===== src/rtl/ysyx_22041207_axi_rd_bridge_pkg.sv =====
// Shared AXI encodings, FSM state type and size helpers for the simple-port AXI read bridge.
package ysyx_22041207_axi_rd_bridge_pkg;

  // AXI burst type for the single-beat request (INCR with len 0 is one beat).
  localparam logic [1:0] AXI_BURST_INCR = 2'b01;

  // Full-beat transfer size (2^3 = 8 bytes); narrowing happens on the returned beat.
  localparam logic [2:0] AXI_SIZE_8B = 3'd3;

  // AXI read response codes; anything other than OKAY is reported as an error.
  typedef enum logic [1:0] {
    AXI_RESP_OKAY   = 2'b00,
    AXI_RESP_EXOKAY = 2'b01,
    AXI_RESP_SLVERR = 2'b10,
    AXI_RESP_DECERR = 2'b11
  } axi_resp_e;

  // Bridge FSM: accept, address phase, data phase, hold result for the requester.
  typedef enum logic [1:0] {
    ST_IDLE = 2'd0,
    ST_AR   = 2'd1,
    ST_R    = 2'd2,
    ST_RESP = 2'd3
  } rd_state_e;

  // Byte masks for each legal request size.
  localparam logic [63:0] MASK_1B = 64'h0000_0000_0000_00FF;
  localparam logic [63:0] MASK_2B = 64'h0000_0000_0000_FFFF;
  localparam logic [63:0] MASK_4B = 64'h0000_0000_FFFF_FFFF;
  localparam logic [63:0] MASK_8B = 64'hFFFF_FFFF_FFFF_FFFF;

  // Only power-of-two byte counts up to one beat are meaningful requests.
  function automatic logic size_legal(input logic [7:0] size);
    return (size == 8'd1) || (size == 8'd2) || (size == 8'd4) || (size == 8'd8);
  endfunction

endpackage


===== src/rtl/ysyx_22041207_rdata_align.sv =====
// Right-justifies the addressed bytes of a returned beat and zero-extends them to the request size.
module ysyx_22041207_rdata_align
  import ysyx_22041207_axi_rd_bridge_pkg::*;
#(
  parameter int DATA_W = 64
) (
  input  logic [DATA_W-1:0] i_rdata,
  input  logic [2:0]        i_offset,
  input  logic [7:0]        i_size,
  output logic [DATA_W-1:0] o_data
);

  logic [DATA_W-1:0] w_shifted;
  logic [DATA_W-1:0] w_mask;

  // Shift the addressed byte down to bit 0; bytes past the end of the beat shift in as zero.
  always_comb begin
    w_shifted = i_rdata >> {i_offset, 3'b000};
    case (i_size)
      8'd1:    w_mask = DATA_W'(MASK_1B);
      8'd2:    w_mask = DATA_W'(MASK_2B);
      8'd4:    w_mask = DATA_W'(MASK_4B);
      default: w_mask = DATA_W'(MASK_8B);
    endcase
    o_data = w_shifted & w_mask;
  end

endmodule


===== src/rtl/ysyx_22041207_axi_rd_bridge.sv =====
// Simple read port to single-beat AXI4 read bridge: one outstanding request, result held until taken.
module ysyx_22041207_axi_rd_bridge
  import ysyx_22041207_axi_rd_bridge_pkg::*;
#(
  parameter int RW_DATA_WIDTH  = 64,
  parameter int RW_ADDR_WIDTH  = 64,
  parameter int AXI_DATA_WIDTH = 64,
  parameter int AXI_ADDR_WIDTH = 64,
  parameter int AXI_ID_WIDTH   = 4,
  parameter int AXI_USER_WIDTH = 1,
  parameter int AXI_RD_ID      = 0
) (
  input  logic                      clk,
  input  logic                      rst_n,
  // simple read port
  input  logic                      r_valid_i,
  output logic                      r_ready_o,
  input  logic [RW_ADDR_WIDTH-1:0]  r_addr_i,
  input  logic [7:0]                r_size_i,
  output logic [RW_DATA_WIDTH-1:0]  r_data_o,
  output logic                      r_data_valid_o,
  input  logic                      r_data_ready_i,
  output logic                      r_err_o,
  // AXI AR channel
  output logic                      axi_ar_valid_o,
  input  logic                      axi_ar_ready_i,
  output logic [AXI_ADDR_WIDTH-1:0] axi_ar_addr_o,
  output logic [AXI_ID_WIDTH-1:0]   axi_ar_id_o,
  output logic [7:0]                axi_ar_len_o,
  output logic [2:0]                axi_ar_size_o,
  output logic [1:0]                axi_ar_burst_o,
  output logic [AXI_USER_WIDTH-1:0] axi_ar_user_o,
  // AXI R channel
  input  logic                      axi_r_valid_i,
  output logic                      axi_r_ready_o,
  input  logic [AXI_DATA_WIDTH-1:0] axi_r_data_i,
  input  logic [1:0]                axi_r_resp_i,
  input  logic                      axi_r_last_i,
  input  logic [AXI_ID_WIDTH-1:0]   axi_r_id_i
);

  rd_state_e                 r_state;
  rd_state_e                 w_state_nxt;
  logic                      w_accept;
  logic                      w_size_ok;
  logic [AXI_ADDR_WIDTH-1:0] r_ar_addr;
  logic [2:0]                r_offset;
  logic [7:0]                r_size;
  logic [RW_DATA_WIDTH-1:0]  r_data;
  logic                      r_err;
  logic [AXI_DATA_WIDTH-1:0] w_aligned;
  logic                      w_unused;

  // Single-beat transfers carry no useful LAST/ID information.
  assign w_unused = ^{axi_r_last_i, axi_r_id_i};

  assign w_size_ok = size_legal(r_size_i);

  // State register.
  always_ff @(posedge clk or negedge rst_n) begin
    // NOTE: sequential state uses non-blocking assignments so every flop samples pre-edge values.
    if (!rst_n) r_state <= ST_IDLE;
    else        r_state <= w_state_nxt;
  end

  // Next-state logic and per-state handshake decode.
  always_comb begin
    // NOTE: every output gets a default first so no path through the case infers a latch.
    w_state_nxt    = r_state;
    w_accept       = 1'b0;
    axi_ar_valid_o = 1'b0;
    axi_r_ready_o  = 1'b0;
    r_data_valid_o = 1'b0;
    case (r_state)
      ST_IDLE: begin
        // rst_n gates the accept so r_ready_o is low while reset is held.
        w_accept = r_valid_i & rst_n;
        if (w_accept) w_state_nxt = w_size_ok ? ST_AR : ST_RESP;
      end
      ST_AR: begin
        axi_ar_valid_o = 1'b1;
        if (axi_ar_ready_i) w_state_nxt = ST_R;
      end
      ST_R: begin
        axi_r_ready_o = 1'b1;
        if (axi_r_valid_i) w_state_nxt = ST_RESP;
      end
      ST_RESP: begin
        r_data_valid_o = 1'b1;
        if (r_data_ready_i) w_state_nxt = ST_IDLE;
      end
      default: w_state_nxt = ST_IDLE;
    endcase
  end

  assign r_ready_o = w_accept;

  // Latch the request on accept; the AR address is beat aligned, the offset kept for alignment.
  always_ff @(posedge clk or negedge rst_n) begin
    if (!rst_n) begin
      r_ar_addr <= '0;
      r_offset  <= '0;
      r_size    <= '0;
    end else if (w_accept) begin
      r_ar_addr <= AXI_ADDR_WIDTH'({r_addr_i[RW_ADDR_WIDTH-1:3], 3'b000});
      r_offset  <= r_addr_i[2:0];
      r_size    <= r_size_i;
    end
  end

  ysyx_22041207_rdata_align #(
    .DATA_W (AXI_DATA_WIDTH)
  ) u_align (
    .i_rdata  (axi_r_data_i),
    .i_offset (r_offset),
    .i_size   (r_size),
    .o_data   (w_aligned)
  );

  // Capture the result: immediate error for an illegal size, else the aligned beat and its status.
  always_ff @(posedge clk or negedge rst_n) begin
    if (!rst_n) begin
      r_data <= '0;
      r_err  <= 1'b0;
    end else if (w_accept && !w_size_ok) begin
      r_data <= '0;
      r_err  <= 1'b1;
    end else if ((r_state == ST_R) && axi_r_valid_i) begin
      r_data <= RW_DATA_WIDTH'(w_aligned);
      r_err  <= (axi_r_resp_i != AXI_RESP_OKAY);
    end
  end

  assign r_data_o       = r_data;
  assign r_err_o        = r_err;
  assign axi_ar_addr_o  = r_ar_addr;
  assign axi_ar_id_o    = AXI_ID_WIDTH'(AXI_RD_ID);
  assign axi_ar_len_o   = 8'd0;
  assign axi_ar_size_o  = AXI_SIZE_8B;
  assign axi_ar_burst_o = AXI_BURST_INCR;
  assign axi_ar_user_o  = '0;

endmodule


===== config.mk =====
export PLATFORM = ihp-sg13g2
export DESIGN_NAME = ysyx_22041207_axi_rd_bridge
export DESIGN_NICKNAME = d
export VERILOG_FILES = /design/src/rtl/ysyx_22041207_axi_rd_bridge_pkg.sv /design/src/rtl/ysyx_22041207_rdata_align.sv /design/src/rtl/ysyx_22041207_axi_rd_bridge.sv
export SDC_FILE = /design/constraint.sdc
export NUM_CORES = 1
export LEC_CHECK = 0
export BUFFER_PORTS_ARGS = -buffer_cell sg13g2_buf_2
export CAP_MARGIN = 20
export CORE_MARGIN = 22
export CORE_UTILIZATION = 46
export CTS_CLUSTER_SIZE = 8
export DETAILED_ROUTE_END_ITERATION = 10
export PLACE_DENSITY = 0.86
export SYNTH_ARGS = -nofsm -noshare
export SYNTH_HDL_FRONTEND = slang
export SYNTH_SLANG_ARGS = --single-unit

===== constraint.sdc =====
create_clock -name clk -period 3.1 [get_ports clk]
set_clock_uncertainty 0.2 [all_clocks]
set_input_delay 0.31 -clock clk [delete_from_list [all_inputs] [get_ports clk]]
set_output_delay 0.31 -clock clk [all_outputs]
set_load 0.03 [all_outputs]

===== ihp-sg13g2_excerpts/config.mk =====
# From ihp-sg13g2/config.mk (excerpt)
# The design's config.mk overrides what is set with ?=.
export DONT_USE_CELLS += \
sg13g2_lgcp_1 \
sg13g2_sighold \
sg13g2_slgcp_1 \
sg13g2_dfrbp_2
export IO_PLACER_V ?= Metal2
export IO_PLACER_H ?= Metal3
export CORE_MARGIN ?= 17.5
export PLACE_DENSITY ?= 0.65
export MIN_ROUTING_LAYER    ?= Metal2
export MAX_ROUTING_LAYER    ?= Metal5

===== ihp-sg13g2_excerpts/tech.lef =====
# From ihp-sg13g2/lef/sg13g2_tech.lef (excerpt)
LAYER Metal2
  TYPE ROUTING ;
  DIRECTION VERTICAL ;
  PITCH 0.48 ;
  WIDTH 0.20 ;
END Metal2
LAYER Metal3
  TYPE ROUTING ;
  DIRECTION HORIZONTAL ;
  PITCH 0.42 ;
  WIDTH 0.20 ;
END Metal3
LAYER Metal4
  TYPE ROUTING ;
  DIRECTION VERTICAL ;
  PITCH 0.48 ;
  WIDTH 0.20 ;
END Metal4
LAYER Metal5
  TYPE ROUTING ;
  DIRECTION HORIZONTAL ;
  PITCH 0.42 ;
  WIDTH 0.20 ;
END Metal5
# From ihp-sg13g2/lef/sg13g2_stdcell.lef (excerpt)
SITE CoreSite
  CLASS CORE ;
  SIZE 0.48 BY 3.78 ;
END CoreSite

===== ihp-sg13g2_excerpts/setRC.tcl =====
# From ihp-sg13g2/setRC.tcl (excerpt)
# Resistance in kohm and capacitance in pF, per um of wire. Final timing uses extracted values instead.
set_layer_rc -layer Metal2 -resistance 2.53519E-03 -capacitance 1.69121E-04
set_layer_rc -layer Metal3 -resistance 1.54329E-03 -capacitance 1.82832E-04
set_layer_rc -layer Metal4 -resistance 6.31424E-04 -capacitance 1.66454E-04
set_layer_rc -layer Metal5 -resistance 6.84051E-04 -capacitance 8.57431E-05
set_wire_rc -signal -resistance 2.07259E-03 -capacitance 1.73072E-04
set_wire_rc -clock -resistance 2.48603E-03 -capacitance 1.44812E-04

===== ihp-sg13g2_excerpts/cells.lib =====
/* An excerpt, not the whole library; the values are those that the flow read. Cells: for some kinds
   of gate, the type with the most instances after synthesis of the first run. Some cells of the
   worst setup path after layout of the first run are included. Some of that path's arcs have their
   delay table, with only the index points near the path's slews and loads. Other cells, attributes
   and tables are omitted. */
/* ihp-sg13g2/lib/sg13g2_stdcell_typ_1p20V_25C.lib */
library (sg13g2_stdcell_typ_1p20V_25C) {
  delay_model : table_lookup;
  capacitive_load_unit (1,pf);
  leakage_power_unit : "1pW";
  time_unit : "1ns";
  voltage_unit : "1V";
  nom_temperature : 25;
  nom_voltage : 1.2;
  operating_conditions (sg13g2_stdcell_typ_1p20V_25C) {
    process : 1;
    temperature : 25;
    voltage : 1.2;
  }
  lu_table_template (TIMING_DELAY_7x7ds1) {
    variable_1 : input_net_transition;
    variable_2 : total_output_net_capacitance;
  }
  cell (sg13g2_and2_1) {
    area : 9.072;
    cell_leakage_power : 137.61;
    pin (X) {
      direction : "output";
      function : "(A*B)";
    }
    pin (A) {
      direction : "input";
      capacitance : 0.00254256;
    }
    pin (B) {
      direction : "input";
      capacitance : 0.00253612;
    }
  }
  cell (sg13g2_buf_1) {
    area : 7.2576;
    pin (X) {
      direction : "output";
      function : "A";
      timing () {
        related_pin : "A";
        timing_sense : positive_unate;
        timing_type : combinational;
        cell_fall (TIMING_DELAY_7x7ds1) {
          index_1 ("0.0186, 0.0966");
          index_2 ("0.039, 0.0648");
          values ( \
            "0.142774, 0.200168", \
            "0.177085, 0.234525" \
          );
        }
      }
    }
    pin (A) {
      direction : "input";
      capacitance : 0.00226339;
    }
  }
  cell (sg13g2_dfrbpq_1) {
    area : 48.9888;
    cell_leakage_power : 510.516;
    pin (Q) {
      direction : "output";
      function : "IQ";
    }
    pin (CLK) {
      direction : "input";
      capacitance : 0.00276968;
    }
    pin (D) {
      direction : "input";
      capacitance : 0.00141962;
    }
    pin (RESET_B) {
      direction : "input";
      capacitance : 0.00508666;
    }
    ff (IQ,IQN) {
      clear : "RESET_B'";
      clocked_on : "CLK";
      next_state : "D";
    }
  }
  cell (sg13g2_inv_1) {
    area : 5.4432;
    cell_leakage_power : 63.0032;
    pin (Y) {
      direction : "output";
      function : "!(A)";
    }
    pin (A) {
      direction : "input";
      capacitance : 0.00286745;
    }
  }
  cell (sg13g2_inv_8) {
    area : 18.144;
    pin (Y) {
      direction : "output";
      function : "!(A)";
      timing () {
        related_pin : "A";
        timing_sense : negative_unate;
        timing_type : combinational;
        cell_rise (TIMING_DELAY_7x7ds1) {
          index_1 ("0.0966, 0.174");
          index_2 ("0.001, 0.1872");
          values ( \
            "0.0300496, 0.127015", \
            "0.0366033, 0.160663" \
          );
        }
      }
    }
    pin (A) {
      direction : "input";
      capacitance : 0.0224507;
    }
  }
  cell (sg13g2_mux2_1) {
    area : 18.144;
    cell_leakage_power : 246.339;
    pin (X) {
      direction : "output";
      function : "(!S*A0)+(S*A1)";
    }
    pin (A0) {
      direction : "input";
      capacitance : 0.00278055;
    }
    pin (A1) {
      direction : "input";
      capacitance : 0.00288461;
    }
    pin (S) {
      direction : "input";
      capacitance : 0.00505031;
    }
  }
  cell (sg13g2_nand3b_1) {
    area : 12.7008;
    pin (Y) {
      direction : "output";
      function : "!(!A_N*B*C)";
      timing () {
        related_pin : "C";
        timing_sense : negative_unate;
        timing_type : combinational;
        cell_fall (TIMING_DELAY_7x7ds1) {
          index_1 ("0.0186, 0.0966, 0.174");
          index_2 ("0.001, 0.0234, 0.039");
          values ( \
            "0.0602347, 0.196311, 0.289526", \
            "0.0852217, 0.226951, 0.320666", \
            "0.10193, 0.253028, 0.347963" \
          );
        }
      }
    }
    pin (A_N) {
      direction : "input";
      capacitance : 0.00222256;
    }
    pin (B) {
      direction : "input";
      capacitance : 0.00297309;
    }
    pin (C) {
      direction : "input";
      capacitance : 0.00298984;
    }
  }
  cell (sg13g2_o21ai_1) {
    area : 9.072;
    cell_leakage_power : 126.64;
    pin (Y) {
      direction : "output";
      function : "!((A1+A2)*B1)";
    }
    pin (A1) {
      direction : "input";
      capacitance : 0.00337155;
    }
    pin (A2) {
      direction : "input";
      capacitance : 0.0033406;
    }
    pin (B1) {
      direction : "input";
      capacitance : 0.00320963;
    }
  }
  cell (sg13g2_or2_1) {
    area : 9.072;
    pin (X) {
      direction : "output";
      function : "(A+B)";
      timing () {
        related_pin : "B";
        timing_sense : positive_unate;
        timing_type : combinational;
        cell_fall (TIMING_DELAY_7x7ds1) {
          index_1 ("0.0966, 0.174");
          index_2 ("0.001, 0.0234");
          values ( \
            "0.117977, 0.183621", \
            "0.140645, 0.207804" \
          );
        }
      }
    }
    pin (A) {
      direction : "input";
      capacitance : 0.00246875;
    }
    pin (B) {
      direction : "input";
      capacitance : 0.00229712;
    }
  }
}

**Word-level counts from Yosys, hierarchy flattened**

Index checks and enable logic that the tools add are counted.

- Bitwise operators: 2
- Equal/unequal tests: 14
- Mux-type cells: 15
- Reduce and logical (&&, ||, !) cells: 10
- Shift-type cells: 1

Operator list:

| operator | number |
|---|---|
| $pmux 64 s3 | 1 |
| $mux 64 | 2 |
| $and 64x64->64 | 1 |
| $shr 64x6->64 | 1 |
| $eq 8x1->1 const B | 2 |
| $eq 8x2->1 const B | 2 |
| $eq 8x3->1 const B | 2 |
| $mux 2 | 5 |
| $eq 8x4->1 const B | 1 |
| $ne 2x2->1 const B | 4 |
| $pmux 2 s4 | 1 |
| $mux 1 | 6 |
| $eq 2x2->1 const B | 2 |
| $reduce_and 4->1 | 1 |
| $reduce_bool 2->1 | 2 |
| $logic_or 1x1->1 | 3 |
| $eq 2x1->1 const B | 1 |
| $logic_and 1x1->1 | 2 |
| $logic_not 2->1 | 1 |
| $and 1x1->1 | 1 |
| $logic_not 1->1 | 1 |

- Flip-flop bits (word level): 139
- Input port bits: 149

**Logic depth before layout (Yosys ltp)**

Gate-level depths: netlist of the first run.

- Depth after elaboration: 7
- Mapped depth: 9
- Mapped depth without buffers: 5

**Modules after synthesis**

A second synthesis of the first run with hierarchy kept.

- Cells, all modules: 740
- Area, all modules: 13803.1 µm²

Modules (own cells, without submodules):

| module | area each (µm²) | times used | cells an instance |
|---|---|---|---|
| ysyx_22041207_axi_rd_bridge | 10588.8 | 1 | 480 |
| ysyx_22041207_rdata_align | 3214.3 | 1 | 260 |

**Least setup slack after synthesis of the first run**

No wires, ideal clock.

- Kind: flip-flop to flip-flop
- From: register r_state[1]
- To: register r_data[23], in the netlist r_data_o[23]
- Data arrival time: 1051 ps
- Required time: 2774 ps
- Stages on the path, launching flop included: 8
- Slack: 1723 ps
- Path buffers: 3
- Cell sequence: dfrbpq_1 buf_8 nor2b_1 and2_1 buf_2 buf_2 nand4_1 o21ai_1

- Cells in the longest elaborated chain, start to end: 4

RTL lines:

| element | line | source |
|---|---|---|
| start: declaration | ysyx_22041207_axi_rd_bridge.sv:42 | `rd_state_e r_state;` |
| start signal: assignment | ysyx_22041207_axi_rd_bridge.sv:63 | `else r_state <= w_state_nxt;` |
| $logic_not 2->1 | ysyx_22041207_axi_rd_bridge.sv:74 | `case (r_state)` |
| $mux 1 | ysyx_22041207_axi_rd_bridge.sv:74 |  |
| $logic_and 1x1->1 | ysyx_22041207_axi_rd_bridge.sv:125 | `end else if (w_accept && !w_size_ok) begin` |
| $mux 64 or $reduce_bool 2->1 (tied branches) | -- |  |
| end signal: assignment | ysyx_22041207_axi_rd_bridge.sv:129 | `r_data <= RW_DATA_WIDTH'(w_aligned);` |
| end: declaration | ysyx_22041207_axi_rd_bridge.sv:49 | `logic [RW_DATA_WIDTH-1:0] r_data;` |

Parallel ways exist; a longest one is shown, timed or not.
A chain may end at the register's enable or synchronous reset.

**Worst setup path in the final report of the first run**

- From: input port rst_n
- To: output port r_ready_o

- Cells in the longest elaborated chain, start to end: 2

RTL lines:

| element | line | source |
|---|---|---|
| start: declaration | ysyx_22041207_axi_rd_bridge.sv:14 | `input logic rst_n,` |
| $and 1x1->1 | ysyx_22041207_axi_rd_bridge.sv:77 | `w_accept = r_valid_i & rst_n;` |
| $mux 1 | ysyx_22041207_axi_rd_bridge.sv:74 |  |
| end: declaration | ysyx_22041207_axi_rd_bridge.sv:17 | `output logic r_ready_o,` |

No other way between the ends.

**Cells and area after synthesis of the first run, for the excerpt's cell types**

Instances and area:

| cell | number | total area (µm²) |
|---|---|---|
| dfrbpq_1 | 139 | 6809.4 |
| mux2_1 | 112 | 2032.1 |
| o21ai_1 | 108 | 979.8 |
| and2_1 | 46 | 417.3 |
| inv_1 | 41 | 223.2 |
| buf_1 | 38 | 275.8 |
| or2_1 | 17 | 154.2 |
| nand3b_1 | 2 | 25.4 |
| inv_8 | 1 | 18.1 |
| types not in the excerpt (22) | 226 | 3318.5 |
| all cells | 730 | 14253.9 |

**Cell delays on the worst setup path of the routed design of the first run**

Extracted parasitics: loads include the wires, and delays are computed at the effective capacitance, not at the whole load.

- Kind: input port to output port
- Input arrival: 0.3100 ns

Arcs:

| cell | pins | transitions | wire delay to the input (ns) | slew at the input (ns) | fanout | load capacitance (pF) | cell delay (ns) |
|---|---|---|---|---|---|---|---|
| dlygate4sd3_1 | A->X | rise->rise | 0.0000 | 0.0001 | 1 | 0.0051 | 0.3497 |
| buf_2 | A->X | rise->rise | 0.0000 | 0.0419 | 7 | 0.0562 | 0.1496 |
| nand3b_1 | C->Y | rise->fall | 0.0023 | 0.1207 | 3 | 0.0125 | 0.1644 |
| or2_1 | B->X | fall->fall | 0.0001 | 0.1292 | 4 | 0.0178 | 0.1772 |
| buf_1 | A->X | fall->fall | 0.0003 | 0.0731 | 7 | 0.0537 | 0.1990 |
| inv_8 | A->Y | fall->rise | 0.0008 | 0.1704 | 7 | 0.0388 | 0.0610 |
| buf_1 | A->X | rise->rise | 0.0006 | 0.0494 | 7 | 0.0417 | 0.1794 |
| buf_1 | A->X | rise->rise | 0.0007 | 0.1748 | 6 | 0.0424 | 0.2235 |
| buf_2 | A->X | rise->rise | 0.0009 | 0.1783 | 1 | 0.0339 | 0.1706 |

- Data arrival time: 1.9909 ns
- Required time: 2.5900 ns
- Slack: 0.5991 ns

==> impl_metrics.ini, run 1 <==
[grt]
overflow = 0
grt_pass1_vias = 7632
antenna_found_initial = 0
grt_util_all_layers_pct = 11.8
grt_pass1_wl_mm = 62.9
grt_max_degree = 17

[floorplanning]
ios = 300
die_area_um2 = 48400
start_util_pct = 46.7
rows = 46
die_w_um = 220
tap_cells = 0
core_area_um2 = 30500
dieHeight_um = 220

[power_and_ir_drop]
sw_frac_of_total_pct = 31.9
power_leakage_uw = 0.871
seqPwrFrac_pct = 39.0
p_sw_uw = 3180
power_density_nw_per_um2 = 510
p_int_uw = 6800
comb_power_share_pct = 38.5
vdd_drop_max_v = 0.00550
power_frac_clock_pct = 22.5

[synth]
synth_cell_types = 31
synth_top_area_share_pct = 47.8
synth_comb_area_leader = multiplexers
yosysWarnings = 1
ys.flop_type = dfrbpq_1
syn-cell-area_um2 = 14300
ys_seq_area_share_pct = 47.8
synth_compound_area_share_pct = 11.0
synth.avg_cell_area_um2 = 19.5
synthMuxAreaShare_pct = 22.3
synth_seq_cells = 139
yosys-top-cells-area = dfrbpq_1, mux2_1, mux4_1
yosysMostFrequentCell = dfrbpq_1
synth_commonest_cells = dfrbpq_1, mux2_1, o21ai_1
synthSimpleGateAreaFrac_pct = 10.2
yosysTopAreaCell = dfrbpq_1
synthCells = 730
yosys.area_share.xor_xnor_pct = 0.407

[detailed_routing]
wl_mm = 43.8
via_count = 7460
via_per_inst = 6.35
avgRoutedWirePerCell_um = 37.2
drt_pass1_iterations = 5
drc = 0
postRouteAntennaNets = 0
drtIter0Drc = 587

[timing]
period_share_pct = 80.7
setup_viol = 0
fmax_mhz = 400
min_period_ns = 2.50
finalMaxSlewViolations = 0
fin_setup_tns_ns = 0
drv_fanout = 1
rsz0062_at_grt = no
worst_slew_pin_slew_ns = 0.594
timing.final.hold_violations = 0
slew_headroom_pct = 76.3

[run]
drv_cap = 0

[critical_path]
arrival_ns = 1.99
crit_type = primary input to output port
reg2reg_depth = 8
cp_common_cell = buf_1
path_max_fanout = 7
crit_path_end_kind = output port
path_cells = dlygate4sd3_1, buf_2, nand3b_1, or2_1, buf_1, inv_8, buf_1, buf_1, buf_2
critPathSlowestCell = dlygate4sd3_1
r2r-start = r_state[0]
rrSetupSlack_ns = 1.02
worstSetupStartpointType = primary input
worstPathRequired_ns = 2.59
slowest_delay_ns = 0.35
r2r-end = axi_ar_addr_o[17]

[finish]
nets = 1315
drive_gt1_share_pct = 27.7
fin_area_um2 = 19600
fillers = 1397
diodes = 0
area_delta_synth_final_pct = 37.4

[cts]
h-tree-depth = 5
cts.path.max_buffers = 3
cts.sinks = 139
cts_resized = 0
clock_latency_ns = 0.37
clk_pin_slew_ns = 0.02
cts-buffers-inserted = 49
cts_root_buffer = buf_8
cts_tree = built

[min_path]
hold_start = axi_r_valid_i
hold_path_end = r_state[0]
hp-class = primary input to flip-flop
hold_depth = 3

[placement]
postPlaceCellArea_um2 = 16600
dp_hpwl_mm = 31.7
numPortBuffers = 273
gp_congestion = 0.623

[outcome]
status = complete, but fails checks
violations = max-fanout violations
-- worst max-delay path by stage --
stage	start	to	depth (start not counted)
CTS	rst_n	r_ready_o	9
global route	rst_n	r_ready_o	9
detailed placement	rst_n	axi_ar_addr_o[19]	9
global placement	rst_n	axi_ar_addr_o[32]	9
floorplan	r_state[1]	r_data_o[23]	7
finish	rst_n	r_ready_o	9
-- cells by family (layout without fill, tap and decap cells) --
logic type | Yosys count | in the layout
compound gates | 153 | 153
xor+xnor | 4 | 4
buf+inv | 131 | 557
flops | 139 | 139
mux | 142 | 142
other cells | 2 | 21
simple gates | 159 | 159
-- power groups by stage --
stage / clock [µW] / sequential [µW] / combinational, µW
after floorplan: 0 / 4450 / 2000
after global placement: 0 / 3840 / 3630
after detailed placement: 0 / 3870 / 3690
after CTS: 2220 / 3860 / 3800
after global routing: 2330 / 3960 / 4080
final: 2240 / 3900 / 3840
-- final cells by class --
type                            instances  area [µm²]  area share, %
Inverter                               44         256           1.31
Sequential cell                       139        6810           34.8
Clock inverter                         11        59.9          0.306
Timing Repair Buffer                  453        4550           23.3
Multi-Input combinational cell        458        6250           31.9
Tie cell                               21         152          0.778
Clock buffer                           49        1500           7.68
-- registers in the layout, indices dropped and copies added, names as in the netlist --
register / count
axi_ar_addr_o: 61
r_offset: 3
r_err_o: 1
r_data_o: 64
r_state: 2
r_size: 8
-- cell usage in the layout (no fill, tap or decap) --
master,netlist,routed
dlygate4sd3_1,0,85
a21o_1,24,24
xnor2_1,2,2
inv_2,2,2
a22oi_1,1,1
or2_1,17,17
buf_1,38,95
buf_2,25,273
o21ai_1,108,108
buf_8,8,33
tielo,1,18
nor3_1,2,2
or4_1,1,1
nor2_1,7,7
nand2_1,21,21
nand3_1,8,8
mux2_1,112,112
nor2b_1,12,12
nand3b_1,2,2
nand4_1,17,17
xor2_1,2,2
dfrbpq_1,139,139
mux4_1,30,30
a21oi_1,3,3
inv_1,41,52
buf_16,0,16
inv_8,1,1
nor4_2,1,1
and2_1,46,46
a221oi_1,17,17
nand2b_1,25,25
tiehi,1,3
-- critical path, delay by kind of cell --
kind | cells | cell delay (ns)
buf+inv | 7 | 1.33
simple gates | 2 | 0.34
-- through the flow --
stage | hold slack [ns] | setup WS (ns) | std cells | power, µW | util (%)
after floorplan | 0.103 | 1.72 | 749 | 6450 | -
after global placement | 0.0901 | 0.929 | 1030 | 7480 | 54.5
after detailed placement | 0.0886 | 0.880 | 1030 | 7560 | 54.5
after CTS | 0.00281 | 0.669 | 1174 | 9890 | 64.1
after global routing | 0.0245 | 0.515 | 1175 | 10400 | 64.1
final | 0.0296 | 0.599 | 1175 | 9980 | 64.1
-- metal layers --
layer / GRT usage (%) / share of wire (%) / wire, µm
Metal5: 0 / 0 / 0
Metal4: 1.11 / 5.5 / 2410
Metal3: 18.2 / 45 / 19700
Metal2: 29.3 / 49 / 21700
-- timing repair --
action | 4_1_cts | 5_1_grt
endpoints found under the hold margin | 83 | 1
setup buffers | 0 | 0
hold buffers | 84 | 1
Power figures use the tool's default switching activity.
==> inputs of run 2 (changes only) <==
ABC_AREA = 1   (was default)
PLACE_DENSITY = 0.89   (was 0.86)
clock period = 2.1 ns   (was 3.1 ns; I/O delays follow)
==> run 2 against run 1 <==
The run still ends with max-fanout violations unresolved; sequential share of layout area fell by 0.26 points; wire length is 0.35% higher; worst hold slack lost 0.0083 ns; critical endpoint is now r_data_o[12]; largest cell class unchanged; highest routed layer is now Metal5.
==> impl_metrics.ini, run 2 <==
[outcome]
status = complete, but fails checks
violations = max-fanout violations

[detailed_routing]
wl_mm = 43.9
drt-metal2-wl_mm = 23.0
avgRoutedWirePerCell_um = 30.8
postRouteAntennaNets = 0
drc = 0
dr_wl_metal4_mm = 3.20
wl_metal3_mm = 17.7
drt_pass1_iterations = 5
via_per_inst = 6.00
drtIter0Drc = 653
via_count = 8549

[synth]
synth_top_area_share_pct = 48.3
yosysTopAreaCell = dfrbpq_1
synth_seq_cells = 139
yosys-top-cells-area = dfrbpq_1, nand2_1, nand3_1
ys.flop_type = dfrbpq_1
yosysMostFrequentCell = nand2_1
synth.avg_cell_area_um2 = 14.9
synth_commonest_cells = nand2_1, nand3_1, dfrbpq_1
syn-cell-area_um2 = 14100
synthCells = 946
yosysWarnings = 1
synth_cell_types = 22
ys_seq_area_share_pct = 48.3

[timing]
layout_setup_ws_ns = 0.215
fin_setup_tns_ns = 0
setup_viol = 0
slew_headroom_pct = 90.4
fmax_mhz = 531
drv_fanout = 1
worst_slew_pin_slew_ns = 0.241
whs_ns = 0.0213
period_share_pct = 89.7
min_period_ns = 1.88
timing.final.hold_violations = 0
rsz0062_at_grt = no
finalMaxSlewViolations = 0

[min_path]
hold_start = r_valid_i
hp-class = primary input to flip-flop
hold_path_end = r_state[1]
hold_depth = 5

[grt]
grt_use_metal3_pct = 16.9
antenna_found_initial = 0
overflow = 0
grt_util_all_layers_pct = 11.9
grt_pass1_wl_mm = 63.6
use_metal4_pct = 1.02
grt_max_degree = 17
grt_pass1_vias = 8500
grtUsagemetal2_pct = 31.6
grt-busiest-layer = Metal2

[critical_path]
crit_path_end_kind = flip-flop
arrival_ns = 1.94
r2r-end = r_data_o[12]
crit_type = flip-flop to flip-flop
worstPathRequired_ns = 2.16
path_cells = inv_1, buf_1, buf_1, buf_1, nand3_1, dlygate4sd3_1, nand3_1, nand2_1, nand2_1, nand2_1
worstSetupStartpointType = flip-flop
rrSetupSlack_ns = 0.22
reg2reg_depth = 10
path_max_fanout = 8
critPathSlowestCell = dlygate4sd3_1
slowest_delay_ns = 0.39
r2r-start = r_offset[1]

[finish]
layout_common_cells = nand2_1, buf_2, nand3_1
area_delta_synth_final_pct = 40.0
instances_no_fill = 1424
fillers = 1485
nets = 1564
mostFrequentLayoutCell = nand2_1
drive_gt1_share_pct = 23.5
diodes = 0
largest_reg_flops = 64

[placement]
dp_hpwl_mm = 33.4
post-place-ws_ns = 0.366
placed_cells = 1275
numPortBuffers = 273
gp_congestion = 0.580

[cts]
postCtsSetupRepairBufs = 0
cts.sinks = 139
clk_pin_slew_ns = 0.03
cts.path.max_buffers = 3
clock_latency_ns = 0.36
cts_resized = 0
cts_tree = built
h-tree-depth = 5
cts-buffers-inserted = 49
cts_root_buffer = buf_8

[power_and_ir_drop]
vdd_drop_max_v = 0.0223
power_density_nw_per_um2 = 735
p_total_uw = 14500
power_leakage_uw = 0.830

[floorplanning]
ios = 300
die_w_um = 219
rows = 46
tap_cells = 0
core_area_um2 = 30400
die_area_um2 = 48000
dieHeight_um = 219
start_util_pct = 46.4

[run]
drv_cap = 0
==> run 2: cell types whose count changed in the layout (fill, tap and decap cells not counted), sizes merged, moves of 24 or more <==
cell / previous run / this run
nand3: 8 / 212
mux2: 112 / 63
nand2: 21 / 336
o21ai: 108 / 19
buf: 417 / 446
and2: 46 / 0
mux4: 30 / 0
nor2: 7 / 42
a21o: 24 / 0
==> run 2: through the flow <==
stage / instance area [µm²] / util [%]
2_1_floorplan: 14200 / -
3_3_place_gp: 16700 / 55.0
3_5_place_dp: 16700 / 55.0
4_1_cts: 19700 / 64.9
5_1_grt: 19700 / 64.9
6_report: 19700 / 64.9
==> run 2: routing by layer <==
metal,vias to the layer above,part of all wire [%]
Metal5,-,0.057
Metal4,6,7.3
Metal3,372,40
Metal2,4036,52
Metal1,4135,-
==> run 2: area by class of cell <==
class,instances,area [µm²],area share (%)
flip-flops and latches,139,6810,34.5
clock buffers,49,1500,7.62
tie cells,21,152,0.772
inverters,21,118,0.598
multi-input cells,697,6250,31.7
clock inverters,11,59.9,0.303
repair buffers,486,4830,24.5
==> run 2: cells by family after synthesis <==
family                 share of synthesized area, %
AND/OR/NAND/NOR                                34.6
flip-flops                                     48.3
buffers and inverters                          7.21
multiplexers                                   8.11
AO/OA/AOI/OAI                                  1.35
XOR/XNOR                                      0.309
other                                         0.103
==> run 2: worst max-delay path, delay by kind of cell, from the launching register on <==
family                 cells  cell delay [ns]
buffers and inverters      5             1.04
DFF                        1             0.25
and+or+nand+nor            5             0.28
==> run 2: what timing repair did <==
item,in CTS,in global routing
endpoints found under the hold margin,82,0
setup endpoints to repair,0,0
hold buffers,89,0
==> run 2: worst max-delay path by stage <==
stage / end / slack, ns / depth (start not counted) / from
floorplan: r_data_o[44] / 0.87 / 8 / r_state[1]
global placement: axi_ar_addr_o[10] / 0.44 / 6 / rst_n
detailed placement: axi_ar_addr_o[52] / 0.37 / 6 / rst_n
CTS: r_data_o[12] / 0.29 / 10 / r_offset[1]
global route: r_data_o[12] / 0.10 / 10 / r_offset[1]
finish: r_data_o[12] / 0.22 / 10 / r_offset[1]
==> run 2: power by group <==
part           total [µW]  switching, µW  internal (µW)
Combinational        5520           3460           2060
Sequential           5680            480           5200
Clock                3300           1030           2270
Total               14500           4970           9530
==> inputs of run 3 (changes only) <==
HOLD_SLACK_MARGIN = 0.05   (was default)
==> run 3 against run 2 <==
The flow still finishes with violations (max-fanout violations); highest routed layer unchanged; worst setup slack got worse by 0.17 ns; global-route usage is 0.86 points higher; maximum frequency is 8.2% lower; total power up 3.4%; largest cell class unchanged; clock power is essentially flat.
==> impl_metrics.ini, run 3 (synthesized netlist as in run 2, its figures left out) <==
[outcome]
status = complete, but fails checks
violations = max-fanout violations

[cts]
clk_pin_slew_ns = 0.03
clock_latency_ns = 0.36
h-tree-depth = 5
postCtsSetupRepairBufs = 0
cts_root_buffer = buf_8
cts.path.max_buffers = 3
cts.sinks = 139
cts-buffers-inserted = 49
cts_tree = built

[detailed_routing]
drt_pass1_iterations = 5
via_count = 9089
wl_mm = 47.3
postRouteAntennaNets = 0
drc = 0
avgRoutedWirePerCell_um = 32.1
drtIter0Drc = 699
via_per_inst = 6.17

[floorplanning]
rows = 46
start_util_pct = 46.4
die_w_um = 219
core_area_um2 = 30400
ios = 300
dieHeight_um = 219
tap_cells = 0
die_area_um2 = 48000

[critical_path]
worstPathRequired_ns = 2.16
crit_path_end_kind = flip-flop
reg2reg_depth = 11
slowest_delay_ns = 0.39
r2r-start = r_offset[0]
worstSetupStartpointType = flip-flop
critPathSlowestCell = dlygate4sd3_1
path_max_fanout = 8
path_cells = inv_2, buf_2, buf_2, nand2_1, nand3_1, dlygate4sd3_1, nand3_1, dlygate4sd3_1, nand2_1, nand2_1, nand2_1
cp_common_cell = nand2_1
arrival_ns = 2.11
crit_type = flip-flop to flip-flop
r2r-end = r_data_o[19]
rrSetupSlack_ns = 0.05

[timing]
setup_viol = 0
rsz0062_at_grt = no
worst_slew_pin_slew_ns = 0.285
fin_setup_tns_ns = 0
min_period_ns = 2.05
finalMaxSlewViolations = 0
timing.final.hold_violations = 0
drv_fanout = 1
period_share_pct = 97.8
fmax_mhz = 487
slew_headroom_pct = 88.6

[run]
drv_cap = 0

[finish]
drive_gt1_share_pct = 23.3
layout_common_cells = nand2_1, buf_2, nand3_1
fin_util_pct = 67.7
nets = 1614
largest_reg_flops = 64
mostFrequentLayoutCell = nand2_1
diodes = 0
area_delta_synth_final_pct = 45.9

[placement]
gp_congestion = 0.580
numPortBuffers = 273
dp_hpwl_mm = 33.4

[grt]
antenna_found_initial = 0
grt_pass1_wl_mm = 67.8
grt_max_degree = 17
overflow = 0
grt_pass1_vias = 8920
grt_util_all_layers_pct = 12.8

[min_path]
hp-class = primary input to asynchronous set/reset pin

[power_and_ir_drop]
vdd_drop_max_v = 0.0146
power_density_nw_per_um2 = 729
power_leakage_uw = 0.807
-- run 3: cell count changes in the layout (fill, tap and decap cells not counted) --
cell,previous run,this run
buf_1,122,114
buf_2,275,283
dfrbpq_1,139,138
dfrbpq_2,0,1
dlygate4sd3_1,89,139
inv_1,30,29
inv_2,2,3
-- run 3: worst max path at each step --
| stage | startpoint | endpoint | slack, ns | cells after the start |
|---|---|---|---|---|
| after floorplan | r_state[1] | r_data_o[44] | 0.87 | 8 |
| after global placement | rst_n | axi_ar_addr_o[10] | 0.44 | 6 |
| final | r_offset[0] | r_data_o[19] | 0.05 | 11 |
| after CTS | r_offset[1] | r_data_o[21] | 0.03 | 10 |
| after detailed placement | rst_n | axi_ar_addr_o[52] | 0.37 | 6 |
| after global routing | r_offset[0] | r_data_o[19] | 0.01 | 11 |
-- run 3: routing by layer --
layer	track usage [%]	vias to the layer above	routed length, µm
Metal4	2.57	8	5310
Metal1	-	4233	-
Metal3	17.2	570	18100
Metal2	33.7	4278	23800
Metal5	0	-	19
-- run 3: layout make-up --
type                    count  area [µm²]
multi-input cells         697        6250
clock inverters            11        59.9
fillers                  1369        9810
flip-flops and latches    139        6810
clock buffers              49        1500
tie cells                  21         152
inverters                  21         120
repair buffers            536        5660
-- run 3: critical path, delay by kind of cell (launching register included) --
kind,cells,cell delay (ns)
DFF,1,0.23
buffers and inverters,5,1.15
and+or+nand+nor,6,0.36
-- run 3: repair_timing --
item / 4_1_cts / 5_1_grt
hold buffers: 139 / 0
setup endpoints to repair: 0 / 5
gates resized for setup: 0 / 10
endpoints found under the hold margin: 120 / 0
-- run 3: power by group --
part | internal, µW | switching, µW
Clock | 2270 | 1050
Sequential | 5200 | 491
Combinational | 2340 | 3630
-- run 3: through the flow --
stage	total power (µW)	worst slack, ns	cells	hold WS, ns	instance area (µm²)
finish	15000	0.0460	1474	0.0532	20600
global route	15600	0.00972	1474	0.0612	20600
CTS	14700	0.0316	1474	0.0506	20500
detailed placement	10900	0.366	1275	0.0838	16700
global placement	10700	0.436	1274	0.0802	16700
floorplan	9100	0.868	965	0.0791	14200
